`config.mk`:
```
export PLATFORM = asap7
export DESIGN_NAME = arb_req_mux
export DESIGN_NICKNAME = d
export VERILOG_FILES = /design/src/rtl/arb_req_mux.sv
export SDC_FILE = /design/constraint.sdc
export NUM_CORES = 1
export LEC_CHECK = 0
export ABC_AREA = 1
export BUFFER_PORTS_ARGS = -buffer_cell BUFx2_ASAP7_75t_R
export CORE_MARGIN = 1
export CORE_UTILIZATION = 25
export CORNER = BC
export CTS_BUF_LIST = BUFx4_ASAP7_75t_R
export CTS_CLUSTER_DIAMETER = 5
export DETAILED_ROUTE_END_ITERATION = 10
export PLACE_DENSITY = 0.53
export SLEW_MARGIN = 0
export SYNTH_ARGS = -nofsm -noshare
export SYNTH_HDL_FRONTEND = slang
export SYNTH_SLANG_ARGS = --single-unit
```
`constraint.sdc`:
```
# times in ps, capacitances in fF
create_clock -name clk -period 410 [get_ports clk]
set_input_delay 20.5 -clock clk [delete_from_list [all_inputs] [get_ports clk]]
set_output_delay 20.5 -clock clk [all_outputs]
set_load 1 [all_outputs]
```
`src/rtl/arb_req_mux.sv`:
```
// Requester-side front end for a 3-input arbiter: one FIFO per channel drives req,
// and a granted head entry is popped onto a shared, channel-tagged output register.
module arb_req_mux #(
    parameter int unsigned DW    = 8,
    parameter int unsigned DEPTH = 4
) (
    input  logic            clk,
    input  logic            rst_b,
    input  logic [2:0]      in_valid,
    input  logic [3*DW-1:0] in_data,
    output logic [2:0]      in_ready,
    output logic [2:0]      req,
    input  logic [2:0]      gnt,
    output logic            out_valid,
    output logic [1:0]      out_chan,
    output logic [DW-1:0]   out_data,
    output logic            err_multi_gnt,
    output logic            err_unreq_gnt
);

    localparam int unsigned PW = $clog2(DEPTH);
    localparam int unsigned CW = PW + 1;
    localparam logic [CW-1:0] FULL = CW'(DEPTH);

    logic [DW-1:0] mem_q    [3][DEPTH];
    logic [PW-1:0] wr_ptr_q [3];
    logic [PW-1:0] rd_ptr_q [3];
    logic [CW-1:0] count_q  [3];
    logic [CW-1:0] count_d  [3];

    logic [2:0]    nonempty;
    logic [2:0]    push;
    logic [2:0]    gnt_ok;
    logic [2:0]    pop;
    logic [1:0]    pop_chan;
    logic [DW-1:0] head;
    logic          multi_gnt;
    logic          unreq_gnt;

    logic          out_valid_q;
    logic [1:0]    out_chan_q;
    logic [DW-1:0] out_data_q;
    logic          err_multi_q;
    logic          err_unreq_q;

    // Status is taken from the registered count only, so a same-cycle pop never
    // frees a slot for a same-cycle push.
    always_comb begin
        nonempty = '0;
        in_ready = '0;
        for (int i = 0; i < 3; i++) begin
            nonempty[i] = (count_q[i] != '0);
            in_ready[i] = (count_q[i] != FULL);
        end
    end

    assign req    = nonempty;
    assign push   = in_valid & in_ready;
    assign gnt_ok = gnt & nonempty;

    // Lowest-index granted non-empty channel wins when the grant is not one-hot.
    always_comb begin
        pop      = '0;
        pop_chan = '0;
        if (gnt_ok[0]) begin
            pop      = 3'b001;
            pop_chan = 2'd0;
        end else if (gnt_ok[1]) begin
            pop      = 3'b010;
            pop_chan = 2'd1;
        end else if (gnt_ok[2]) begin
            pop      = 3'b100;
            pop_chan = 2'd2;
        end
    end

    assign multi_gnt = (gnt[0] & gnt[1]) | (gnt[0] & gnt[2]) | (gnt[1] & gnt[2]);
    assign unreq_gnt = |(gnt & ~nonempty);

    always_comb begin
        head = mem_q[0][rd_ptr_q[0]];
        if (pop[1]) begin
            head = mem_q[1][rd_ptr_q[1]];
        end
        if (pop[2]) begin
            head = mem_q[2][rd_ptr_q[2]];
        end
    end

    always_comb begin
        for (int i = 0; i < 3; i++) begin
            count_d[i] = count_q[i];
            case ({push[i], pop[i]})
                2'b10:   count_d[i] = count_q[i] + CW'(1);
                2'b01:   count_d[i] = count_q[i] - CW'(1);
                default: count_d[i] = count_q[i];
            endcase
        end
    end

    always_ff @(posedge clk or negedge rst_b) begin
        if (!rst_b) begin
            for (int i = 0; i < 3; i++) begin
                count_q[i]  <= '0;
                wr_ptr_q[i] <= '0;
                rd_ptr_q[i] <= '0;
            end
        end else begin
            for (int i = 0; i < 3; i++) begin
                count_q[i] <= count_d[i];
                if (push[i]) begin
                    wr_ptr_q[i] <= wr_ptr_q[i] + PW'(1);
                end
                if (pop[i]) begin
                    rd_ptr_q[i] <= rd_ptr_q[i] + PW'(1);
                end
            end
        end
    end

    // Storage needs no reset: an entry is only read after it has been written.
    always_ff @(posedge clk) begin
        for (int i = 0; i < 3; i++) begin
            if (push[i]) begin
                mem_q[i][wr_ptr_q[i]] <= in_data[i*DW +: DW];
            end
        end
    end

    always_ff @(posedge clk or negedge rst_b) begin
        if (!rst_b) begin
            out_valid_q <= 1'b0;
            out_chan_q  <= '0;
            out_data_q  <= '0;
        end else begin
            out_valid_q <= |pop;
            if (|pop) begin
                out_chan_q <= pop_chan;
                out_data_q <= head;
            end
        end
    end

    always_ff @(posedge clk or negedge rst_b) begin
        if (!rst_b) begin
            err_multi_q <= 1'b0;
            err_unreq_q <= 1'b0;
        end else begin
            if (multi_gnt) begin
                err_multi_q <= 1'b1;
            end
            if (unreq_gnt) begin
                err_unreq_q <= 1'b1;
            end
        end
    end

    assign out_valid     = out_valid_q;
    assign out_chan      = out_chan_q;
    assign out_data      = out_data_q;
    assign err_multi_gnt = err_multi_q;
    assign err_unreq_gnt = err_unreq_q;

endmodule

```
== Yosys cells after proc, flatten, opt, wreduce, memory -nomap -nowiden ==
Memory sizes are Yosys's and may differ from the RTL's.
Cells that the tools add are included.

* Register bits after elaboration: 34
* Memory bits (writable): 96
* Bits of input ports: 32
* Output and inout bits: 19
* Logic and storage cells: 103
* Memories: 1

{| class="wikitable"
|+ Memory list
! name !! words !! width !! read ports !! clocked after Yosys merged registers in !! write ports !! line !! source
|-
| mem_q || 3 || 32 || 3 || 0 || 3 || 25 || <nowiki>logic [DW-1:0] mem_q [3][DEPTH];</nowiki>
|}

* $add $sub $neg: 12
* Magnitude comparators: 9
* Equal/unequal tests: 9
* Mux-type cells: 32
* Bitwise logic cells: 15
* Reductions and logical operators: 11

{| class="wikitable"
|+ Operators with widths
! cell !! count
|-
| 2-to-1 mux 32 bit || 3
|-
| 2-to-1 mux 8 bit || 11
|-
| binary-select mux 8 bit (select 2 bit) || 3
|-
| demux 8 bit (select 2 bit) || 3
|-
| greater-or-equal comparator 3 bit, second input constant || 6
|-
| inverter 2 -> 3 bit || 6
|-
| one-hot mux 3 bit (2 select lines) || 3
|-
| adder 2 x 1 -> 2 bit, second input constant || 6
|-
| adder 3 x 1 -> 3 bit, second input constant || 3
|-
| bitwise AND 3 bit || 3
|-
| less-than comparator 3 x 1 -> 1 bit, second input constant || 3
|-
| 2-to-1 mux 3 bit || 3
|-
| inequality test 3 bit, second input constant || 3
|-
| nonzero test 3 bit || 3
|-
| subtractor 3 x 1 -> 3 bit, second input constant || 3
|-
| == test 2 x 1 -> 1 bit, second input constant || 3
|-
| == test 2 bit, second input constant || 3
|-
| 2-to-1 mux 2 bit || 3
|-
| nonzero test 2 bit || 3
|-
| OR reduction 3 bit || 2
|-
| bitwise AND 1 bit || 3
|-
| logical AND 1 bit || 3
|-
| 2-to-1 mux 1 bit || 3
|-
| inverter 3 bit || 1
|-
| bitwise OR 1 bit || 2
|}

== Depth between registers and ports, before layout ==
Gate-level depths: netlist of run 1.

* Depth in word-level cells: 7
* Mapped depth: 10
* Mapped depth without buffers: 9

== Least setup slack after synthesis of run 1 ==
No wires, ideal clock.

* Path kind: reg2reg
* From: register count_q[5] (netlist name)
* To: register count_q[3] (netlist name)
* Setup time: 14.7 ps
* Arrival time: 196.2 ps
* Required time: 395.3 ps
* Slack: 199.2 ps
* Stages on the path, launching flop included: 7
* Buffers on the path: 0
* Clock period less this slack: 210.8 ps
* Cell sequence: DFFASRHQNx1 -> INVx1 -> OAI21x1 -> INVx4 -> NAND2x1 -> XOR2x2 -> XNOR2x2

* Word-level cells in the longest chain between the ends: 6
* Elaborated cells between the ends (all ways): 10
* Classes of those cells: eq/ne (3); mux (3); bitwise (2); reduce/logical (2)

{| class="wikitable"
|+ Ends and longest elaborated chain
! element !! line !! source
|-
| start, declared || 28 || <nowiki>logic [CW-1:0] count_q [3];</nowiki>
|-
| start signal, assigned by index || 110 || <nowiki>count_q[i] <= count_d[i];</nowiki>
|-
| nonzero test 3 bit || 52 || <nowiki>nonempty[i] = (count_q[i] != '0);</nowiki>
|-
| bitwise AND 3 bit || 59 || <nowiki>assign gnt_ok = gnt & nonempty;</nowiki>
|-
| 2-to-1 mux 3 bit || 68 || <nowiki>end else if (gnt_ok[1]) begin</nowiki>
|-
| 2-to-1 mux 3 bit || 65 || <nowiki>if (gnt_ok[0]) begin</nowiki>
|-
| == test 2 x 1 -> 1 bit or == test 2 bit (tied branches) || 93 || <nowiki>case ({push[i], pop[i]})</nowiki>
|-
| one-hot mux 3 bit (2 select lines) or nonzero test 2 bit (tied branches) || - ||
|}

Several ways; a longest one is shown, not always the timed one.
A chain may end at the register's enable or synchronous reset.

== Final worst setup path of run 1 ==
* From: register count_q[6] (netlist name)
* To: register count_q[5] (netlist name)

* Word-level cells in the longest chain between the ends: 5
* Elaborated cells between the ends (all ways): 7
* Classes of those cells: eq/ne (2); mux (2); bitwise (1); reduce/logical (2)

{| class="wikitable"
|+ Ends and longest elaborated chain
! element !! line
|-
| nonzero test 3 bit * || 52
|-
| bitwise AND 3 bit * || 59
|-
| 2-to-1 mux 3 bit * || 65
|-
| == test 2 x 1 -> 1 bit or == test 2 bit (tied branches) || 93
|-
| one-hot mux 3 bit (2 select lines) or nonzero test 2 bit (tied branches) || -
|}

Every way passes the cells marked *; elsewhere a longest branch is shown, timed or not.

==> results of run 1 <==
[per-layer routing]
| metal | track usage | up-vias | part of all wire |
|---|---|---|---|
| M2 | 0.122 | 3264 | 0.44 |
| M6 | 0 | 0 | 0 |
| M5 | 0.0164 | 0 | 0.026 |
| M7 | 0 | - | 0 |
| M1 | - | 2435 | - |
| M3 | 0.103 | 175 | 0.48 |
| M4 | 0.0138 | 55 | 0.049 |
[worst reg2reg max path, stage delays in order (launching register included)]
cell and delay, ps:
DFFASRHQNx1 55, NAND2x2 20, OAI21x1 54, INVx4 30, NOR2x1 23, NAND2x1 21, NOR2x1 15, NOR2x1 11
NAND2x1 8, NAND2x1 8
[layout by cell type (no fill, tap or decap), drive strengths merged]
cell type  instances
AND2               9
AND3               3
AND5               1
AO21             104
AO22               1
AOI21             20
AOI22              1
BUF              133
CKINVDC            1
DFFASRHQN         34
DFFHQN            96
INV               80
MAJ                1
NAND2            114
NAND3              7
NOR2              56
OA21              98
OA22               1
OAI21              5
OAI22              6
OR4                1
TIEHI             34
XNOR2              4
XOR2              14
[worst max path at each step]
stage | to | slack [ps] | cells after the start
floorplan | count_q[3] | 199 | 6
global placement | count_q[5] | 158 | 9
detailed placement | count_q[3] | 153 | 5
CTS | count_q[3] | 150 | 5
global route | count_q[5] | 139 | 9
finish | count_q[5] | 151 | 9
[state kept, by name, summed over array words and instances, names as in the netlist]
register / flops
out_valid: 1
err_unreq_gnt: 1
wr_ptr_q: 6
err_multi_gnt: 1
rd_ptr_q: 6
out_chan: 2
count_q: 9
mem_q: 96
out_data: 8
[timing repair]
item,CTS,global route
endpoints found under the setup margin,0,0
gates resized for setup,0,0
hold buffers,61,3
hold endpoints to repair,137,4
[cells by family (layout without fill, tap and decap cells)]
family	Yosys count	after routing	synth area share
buf+inv	92	214	0.0581
other cells	1	34	0.000483
flops	130	130	0.451
simple gates	191	191	0.199
fa+ha+maj	1	1	0.00145
compound gates	236	236	0.257
xor+xnor	18	18	0.0320
[metrics by stage]
| stage | instance area [µm²] | power (µW) | setup slack, ps | instances |
|---|---|---|---|---|
| floorplan | 92.1 | 2220 | 199 | 702 |
| global placement | 97.8 | 2360 | 158 | 868 |
| detailed placement | 97.8 | 2370 | 153 | 868 |
| CTS | 106 | 2710 | 150 | 961 |
| global route | 106 | 2790 | 139 | 964 |
| finish | 106 | 2690 | 151 | 964 |
[final cells by class]
type | instances | area, µm² | area share
Clock inverter | 15 | 1.59 | 0.0150
Sequential cell | 130 | 40.9 | 0.387
Tap cell | 140 | 4.08 | 0.0386
Tie cell | 34 | 1.49 | 0.0141
Timing Repair Buffer | 116 | 8.49 | 0.0802
Multi-Input combinational cell | 446 | 44.4 | 0.420
Clock buffer | 17 | 1.74 | 0.0164
Inverter | 66 | 3.05 | 0.0288
[power by group]
part | total [µW] | leakage (µW) | internal [µW] | switching [µW]
clock network | 335 | 0.00235 | 123 | 212
registers | 1080 | 0.0181 | 889 | 195
logic | 1270 | 0.0368 | 658 | 609
total | 2690 | 0.0572 | 1670 | 1020
==> run summary, run 1 <==
Status -> complete, no violations
Max-cap violations -> 0
Tot GR Track Use -> 0.0521
Port-buffer cells -> 50
CP endpoint kind -> flip-flop
Worst IR drop on VDD -> 4.29 mV
Syn-to-layout area delta -> 16.7%
WHS -> 3.28 ps
Final-stage net count -> 843
Hold path cells -> 4
Worst slew pin tran -> 149 ps
Post-CTS setup buffer count -> 0
Count leader, synth -> NAND2x1
Final hold violation count -> 0
CP cell instances -> NAND2x2 -> OAI21x1 -> INVx4 -> NOR2x1 -> NAND2x1 -> NOR2x1 -> NOR2x1 -> NAND2x1 -> NAND2x1
Post-Route Utilization -> 0.294
CTS Sinks -> 130
Synth top area cells -> DFFHQNx1 31%, DFFASRHQNx1 14%, OA21x2 11%
Async set-reset flop share out of synthesis -> 0.262
Crit start category -> flip-flop
Yosys top cell area share -> 0.309
CP Launch Point -> count_q[6]
Routed wl M4 -> 89 µm
End of the worst hold path -> err_unreq_gnt
Vias/cell -> 6.15
PD cells -> 25,400 nW/µm²
Critical path buffer and inverter count -> 1
Post-Synthesis Cells -> 669
Die Ht -> 21.0 µm
CTS buffer count -> 17
Flop2flop setup slack -> 151 ps
Main synth FF type -> DFFHQNx1
Starting Density -> 0.252
Post-synthesis area per instance -> 0.135 µm²
Max Slew Vio Count -> 0
Reg-to-Reg End -> count_q[5]
CTS root buffer -> BUFx4
Endpoints failing setup -> 0
Setup TNS -> 0 ps
Vias after detailed routing -> 5,929
CP max-delay cell -> DFFASRHQNx1
WP data arrival -> 302 ps
Placer congestion estimate -> 0.529
Synth top cells by count -> 106 x NAND2x1, 103 x AO21x1, 98 x OA21x2, 96 x DFFHQNx1, 59 x INVx1
Routed wire per std cell -> 1.89 µm
# rows -> 70
Worst r2r src -> count_q[6]
Skew final -> 4.91 ps
Mapped Area -> 90.6 µm²
Slew margin rel. -> 0.535
DPL Wire Length -> 1310 µm
Hold WC Path Type -> input port to flip-flop
Final worst path period need -> 259 ps
Netlist cell types -> 33
Seq cells post-synth -> 130
Worst hold start -> gnt[1]
CP Max Fanout -> 18
Synth area leader -> DFFHQNx1
H-tree level count -> 4
First-pass GRT wire length -> 2840 µm
Register area share after synthesis -> 0.451
Pleak -> 0.0572 µW
I/O Pins -> 51
GR Overflow Total -> 0
Post-Route WL -> 1820 µm
CP max stage delay -> 55 ps
Die area -> 443 µm²
Crit path max-delay family -> simple AND/OR/NAND/NOR gates
Core area -> 359 µm²
Clock latency on the worst-skew pair -> 58 ps
Antenna-violating nets left -> 0
Clock-pin slew on the worst setup and hold paths -> 21 ps
Number of global-route vias before repair -> 5,543
M3 wire len -> 884 µm
WP data required -> 453 ps
Maximum clock rate -> 3.87 GHz
Syn. warnings -> 2
DRC Markers -> 0
Clk buf depth -> 2
CTS tree -> done
R2R depth -> 9
ANT cells -> 0
Fillers -> 1,702
DR iter-0 viols -> 156
WL M2 -> 802 µm
Layout cell share with drive strength beyond 1 -> 0.356
RSZ-0062 raised after global routing -> false
CP Class -> flip-flop to flip-flop
Fin crit share -> 0.631
Largest net degree at the start of global routing -> 35
DRT Pass-1 Iters -> 3
Die width -> 21.0 µm
Note: power is estimated with default switching activity, not from simulation.
==> run 2, diff against run 1 <==
- ABC_AREA: 1 -> 0
- clock period: 410 -> 264 ps (I/O delays scaled with it)
==> run 2 against run 1 <==
Sequential power grew 65%. Global-route usage is essentially flat. Clock power grew 52%. Via count up 2.3%. Power increased by 57%. Register-to-register slack lost 130 ps.
==> run summary, run 2 <==
Status -> complete, no violations
DRT Pass-1 Iters -> 4 (+1)
Hold WC Path Type -> input port to flip-flop
Vias/cell -> 6.09 (-0.99%)
Endpoints failing setup -> 0 (unchanged)
CP Class -> flip-flop to flip-flop
Mapped Area -> 92.0 µm² (+1.5%)
Clock-pin slew on the worst setup and hold paths -> 20 ps (about the same)
Most frequent cells in the layout -> 157 x BUFx2, 96 x DFFHQNx1, 91 x NOR2x1
Adder-cell share of the synthesized area -> 0.00143 (-0.0000218)
Reg-to-Reg End -> mem_q[0][41]
Register area share after synthesis -> 0.444 (-0.00679)
Starting Density -> 0.255 (+0.00241)
WP data required -> 318 ps (-136 ps)
Crit path max-delay family -> simple AND/OR/NAND/NOR gates
Largest net degree at the start of global routing -> 35 (unchanged)
First-pass GRT wire length -> 2940 µm (+3.4%)
Hold path cells -> 4 (unchanged)
Layout cell share with drive strength beyond 1 -> 0.374 (+0.0182)
Count leader, synth -> DFFHQNx1
Commonest non-fill, non-tap cell in the layout -> BUFx2
WHS -> 4.42 ps (+1.14 ps)
Fin crit share -> 0.932 (+0.301)
CTS tree -> done
CTS Sinks -> 130 (unchanged)
Placer congestion estimate -> 0.530 (+0.28%)
Syn-to-layout area delta -> 16.7% (about the same)
Crit start category -> flip-flop
H-tree level count -> 4 (unchanged)
Worst r2r src -> count_q[3]
Critical path buffer and inverter count -> 1 (unchanged)
Compound-Gate Fraction of Synth Area -> 0.201 (-0.0560)
Worst IR drop on VDD -> 5.98 mV (+39%)
Tot GR Track Use -> 0.0521 (about the same)
Flop2flop setup slack -> 18 ps (-133 ps)
I/O Pins -> 51 (unchanged)
Routed wire per std cell -> 1.88 µm (-0.56%)
Clk buf depth -> 2 (unchanged)
Post-Route WL -> 1870 µm (+2.7%)
Netlist cell types -> 38 (+15%)
R2R depth -> 6 (-3)
Synth top cells by count -> 96 x DFFHQNx1, 91 x NOR2x1, 90 x AO21x1, 79 x INVx1, 61 x NAND2x1
Syn. warnings -> 2 (unchanged)
Max Slew Vio Count -> 0 (unchanged)
# rows -> 70 (unchanged)
Post-synthesis area per instance -> 0.138 µm² (+1.5%)
Post-CTS setup buffer count -> 0 (unchanged)
Die Ht -> 21.2 µm (+0.69%)
CP Max Fanout -> 16 (-2)
Clock latency on the worst-skew pair -> 56 ps (about the same)
Maximum clock rate -> 4.07 GHz (+5.2%)
CTS buffer count -> 17 (unchanged)
CP cell instances -> NAND2x2 -> OA21x2 -> AND3x1 -> NOR2x1 -> AO21x1 -> BUFx2
Core area -> 361 µm² (+0.57%)
Synth top area cells -> DFFHQNx1 30%, DFFASRHQNx1 14%, NOR2x1 8.7%
Final worst path period need -> 246 ps (-12.8 ps)
Synth area leader -> DFFHQNx1
Post-synthesis xor/xnor area fraction -> 0.0350 (+0.00300)
RSZ-0062 raised after global routing -> false
Max reg flops -> 96 (unchanged)
Antenna-violating nets left -> 0 (unchanged)
CP max-delay cell -> DFFASRHQNx1
Slew margin rel. -> 0.626 (+0.0915)
PD cells -> 39,300 nW/µm² (+55%)
Port-buffer cells -> 50 (unchanged)
WP data arrival -> 300 ps (-2 ps)
Die area -> 449 µm² (+1.4%)
CP max stage delay -> 73 ps (+18 ps)
End of the worst hold path -> wr_ptr_q[4]
DRC Markers -> 0 (unchanged)
CP endpoint kind -> flip-flop
CTS root buffer -> BUFx4
Post-Synthesis Cells -> 669 (unchanged)
Die width -> 21.2 µm (+0.69%)
Setup TNS -> 0 ps (unchanged)
Worst hold start -> in_valid[0]
Final-stage net count -> 875 (+3.8%)
Simple-gate share of the synthesized area -> 0.222 (+0.0220)
Skew final -> 4.30 ps (-0.611 ps)
Number of global-route vias before repair -> 5,684 (+2.5%)
Worst slew pin tran -> 120 ps (-29.3 ps)
ANT cells -> 0 (unchanged)
Yosys top cell area share -> 0.304 (-0.00465)
Main synth FF type -> DFFHQNx1
Final hold violation count -> 0 (unchanged)
GR Overflow Total -> 0 (unchanged)
DR iter-0 viols -> 149 (-4.5%)
Max-cap violations -> 0 (unchanged)
Async set-reset flop share out of synthesis -> 0.262 (unchanged)
Fillers -> 1,690 (-0.71%)
DPL Wire Length -> 1280 µm (-2.3%)
Seq cells post-synth -> 130 (unchanged)
Largest family of logic cells by synthesized area -> simple AND/OR/NAND/NOR gates
Vias after detailed routing -> 6,065 (+2.3%)
Pleak -> 0.0598 µW (+4.5%)
==> run 2: cell type report <==
type                            instances  area [µm²]  share of cell area
Multi-Input combinational cell        416        42.3               0.394
Inverter                               79        3.46              0.0322
Timing Repair Buffer                  165        12.2               0.114
Clock buffer                           19        1.94              0.0181
Tie cell                               34        1.49              0.0138
Sequential cell                       130        40.9               0.381
Tap cell                              140        4.08              0.0380
Clock inverter                         13        1.08              0.0100
==> run 2: cell families (layout without fill, tap and decap cells) <==
logic type	after synthesis	in the layout
AOI/OAI and AO/OA	180	180
xor gates and xnor gates	20	20
adders and majority gates	1	1
buffers and inverters	122	276
DFF	130	130
other	1	34
and+or+nand+nor	215	215
==> run 2: worst max-delay path by stage <==
stage	from	to	slack, ps	cells after the start
after floorplan	count_q[6]	mem_q[0][10]	78	7
after global placement	count_q[3]	mem_q[0][45]	32	5
after detailed placement	count_q[3]	mem_q[0][46]	29	5
after CTS	count_q[3]	mem_q[0][41]	20	6
after global routing	count_q[3]	mem_q[0][41]	11	6
final	count_q[3]	mem_q[0][41]	18	6
==> run 2: power by group <==
group	switching (µW)	total (µW)	internal, µW	leakage, µW
registers	367	1780	1410	0.0190
clock network	309	509	200	0.00223
logic	844	1930	1090	0.0386
total	1520	4220	2700	0.0598
==> run 2: worst min-delay path: cells and delay by family <==
| kind | cells | cell delay [ps] |
|---|---|---|
| xor gates and xnor gates | 1 | 19 |
| AOI/OAI and AO/OA | 1 | 16 |
| buffers and inverters | 2 | 24 |
==> run 2: through the flow <==
stage	cell area, µm²	std cells	power (µW)	utilization	worst slack (ps)
floorplan	93.5	702	3510	-	78.5
finish	107	996	4220	0.297	18.1
detailed placement	96.6	857	3630	0.267	29.2
global route	107	996	4380	0.297	10.7
CTS	107	996	4240	0.297	19.8
global placement	96.6	857	3620	0.267	31.5
==> run 2: per-layer routing <==
metal,vias to the layer above,wire [µm],track usage
M5,0,38,0.0135
M3,191,926,0.102
M7,-,0,0
M6,0,0,0
M2,3299,810,0.122
M1,2533,-,-
M4,42,99,0.0166
==> run 2: timing repair <==
item,4_1_cts,5_1_grt
endpoints found under the hold margin,141,0
gates resized for setup,0,0
hold buffers,107,0
endpoints found under the setup margin,0,0
==> run 3, diff against run 2 <==
- CELL_PAD_IN_SITES_DETAIL_PLACEMENT: default -> 0
- CELL_PAD_IN_SITES_GLOBAL_PLACEMENT: default -> 2
- CORE_UTILIZATION: 25 -> 42
- PLACE_DENSITY: 0.53 -> 0.94
==> run 3 against run 2 <==
Sequential share of layout area increased by 0.57 points. Final cell count decreased by 3.8%. Clock-buffer cell count increased by 2. Via count increased by 3.1%. Largest power group unchanged.
==> run summary, run 3 (synthesis results as in run 2) <==
Final instance area -> 106 µm² (-1.5%)
DRT Pass-1 Iters -> 4 (unchanged)
CP cell instances -> NAND2x2 -> OA21x2 -> AND3x1 -> BUFx3 -> NOR2x1 -> AO21x1 -> BUFx2
Post-Route Utilization -> 0.492 (+0.195)
DR iter-0 viols -> 184 (+23%)
Starting Density -> 0.428 (+0.173)
CTS Sinks -> 130 (unchanged)
P_sw -> 1480 µW (-2.8%)
RSZ-0062 raised after global routing -> false
Commonest non-fill, non-tap cell in the layout -> BUFx2
Routed wire per std cell -> 1.82 µm (-3.5%)
Status -> complete, no violations
Post-CTS setup buffer count -> 0 (unchanged)
Die Ht -> 16.8 µm (-21%)
Slew margin rel. -> 0.618 (-0.00863)
Setup WS post-layout -> 31.2 ps (+13.2 ps)
CP max stage delay -> 73 ps (about the same)
Crit start category -> flip-flop
Final-stage net count -> 870 (-0.57%)
Post-Route WL -> 1740 µm (-7.2%)
Max Slew Vio Count -> 0 (unchanged)
Final hold violation count -> 0 (unchanged)
Endpoints failing setup -> 0 (unchanged)
CP max-delay cell -> DFFASRHQNx1
Port-buffer cells -> 50 (unchanged)
Busiest metal layer after global routing -> M2
CTS tree -> done
First-pass GRT wire length -> 2800 µm (-4.8%)
Core area -> 215 µm² (-41%)
Hold WC Path Type -> input port to flip-flop
CP Max Fanout -> 14 (-2)
Worst slew pin tran -> 122 ps (+2.76 ps)
Vias/cell -> 6.53 (+7.2%)
Tot GR Track Use -> 0.0768 (+0.0247)
WP data required -> 316 ps (-2 ps)
Setup TNS -> 0 ps (unchanged)
Flop2flop setup slack -> 31 ps (+13 ps)
CTS buffer count -> 17 (unchanged)
ANT cells -> 0 (unchanged)
Number of global-route vias before repair -> 5,922 (+4.2%)
I/O Pins -> 51 (unchanged)
Antenna-violating nets left -> 0 (unchanged)
WP data arrival -> 285 ps (-15 ps)
Pre-CTS setup slack -> 42.7 ps (+13.5 ps)
CP endpoint kind -> flip-flop
Fin crit share -> 0.882 (-0.0498)
Final worst path period need -> 233 ps (-13.2 ps)
GR Overflow Total -> 0 (unchanged)
Maximum clock rate -> 4.30 GHz (+5.7%)
# rows -> 54 (-23%)
M3 usage -> 0.163 (+0.0607)
Max-cap violations -> 0 (unchanged)
Layout cell share with drive strength beyond 1 -> 0.369 (-0.00442)
Skew final -> 4.44 ps (+0.140 ps)
Crit path max-delay family -> flip-flops
Pleak -> 0.0593 µW (-0.81%)
Sw frac -> 0.355 (-0.00566)
Pint -> 2690 µW (-0.33%)
Vias after detailed routing -> 6,254 (+3.1%)
Clk buf depth -> 2 (unchanged)
CP Class -> flip-flop to flip-flop
H-tree level count -> 4 (unchanged)
Grt M2 use -> 0.168 (+0.0464)
DRC Markers -> 0 (unchanged)
Post-DP Area -> 95.8 µm² (-0.85%)
Most frequent cells in the layout -> 150 x BUFx2, 96 x DFFHQNx1, 91 x NOR2x1
Critical path buffer and inverter count -> 2 (+1)
Sequential power share -> 0.426 (+0.005)
Clk pwr share -> 0.113 (-0.008)
Worst IR drop on VDD -> 9.09 mV (+52%)
Clock latency on the worst-skew pair -> 55 ps (about the same)
Combinational power share -> 0.461 (+0.003)
Clock-pin slew on the worst setup and hold paths -> 18 ps (-2 ps)
CTS root buffer -> BUFx4
Die area -> 282 µm² (-37%)
Die width -> 16.8 µm (-21%)
Placer congestion estimate -> 0.575 (+8.5%)
WHS -> 1.91 ps (-2.51 ps)
Syn-to-layout area delta -> 15.0%
DPL Wire Length -> 1210 µm (-5.4%)
PD cells -> 39,400 nW/µm² (+0.28%)
M4 GRT Util -> 0.0221 (+0.00550)
Max reg flops -> 96 (unchanged)
Largest net degree at the start of global routing -> 35 (unchanged)
## run 3: power groups by stage
stage               Clock [µW]  Sequential, µW  Combinational, µW
floorplan                    0            1710               1810
global placement             0            1800               1800
detailed placement           0            1800               1810
CTS                        474            1780               1920
global route               494            1800               2010
finish                     471            1780               1920
## run 3: cell type report
| class | instances | area, µm² |
|---|---|---|
| clock buffer | 21 | 2.14 |
| clock inverter | 10 | 0.612 |
| fill | 1083 | 109 |
| inverter | 79 | 3.46 |
| multi-input combinational | 416 | 42.3 |
| sequential | 130 | 40.9 |
| tap | 108 | 3.15 |
| tie | 34 | 1.49 |
| timing repair buffer | 160 | 11.8 |
## run 3: timing repair
item | CTS | global route
hold endpoints to repair | 140 | 2
gates resized for setup | 0 | 0
hold buffers | 98 | 2
## run 3: path summary, 6_finish.rpt
path,from,endpoint,cells after the start
max reg2reg,count_q[3],mem_q[0][44],7
max,count_q[3],mem_q[0][44],7
min in group asynchronous,rst_b,count_q[8],4
min reg2reg,mem_q[0][35],mem_q[0][35],2
max in group asynchronous,rst_b,rd_ptr_q[1],4
min,in_data[13],mem_q[0][45],4
## run 3: through the flow
step	power, µW	std cells
final	4170	958
after global routing	4310	958
after CTS	4170	956
after detailed placement	3620	827
after global placement	3590	827
after floorplan	3510	702
## run 3: tightest hold or removal path, cell delays in order
cell and delay, ps:
BUFx2 10, BUFx2 12, BUFx2 15, AO21x2 18
## run 3: metal layers
| metal | part of all wire | wire length, µm |
|---|---|---|
| M2 | 0.39 | 674 |
| M3 | 0.52 | 899 |
| M4 | 0.072 | 125 |
| M5 | 0.023 | 40 |
| M6 | 0 | 0 |
| M7 | 0 | 0 |
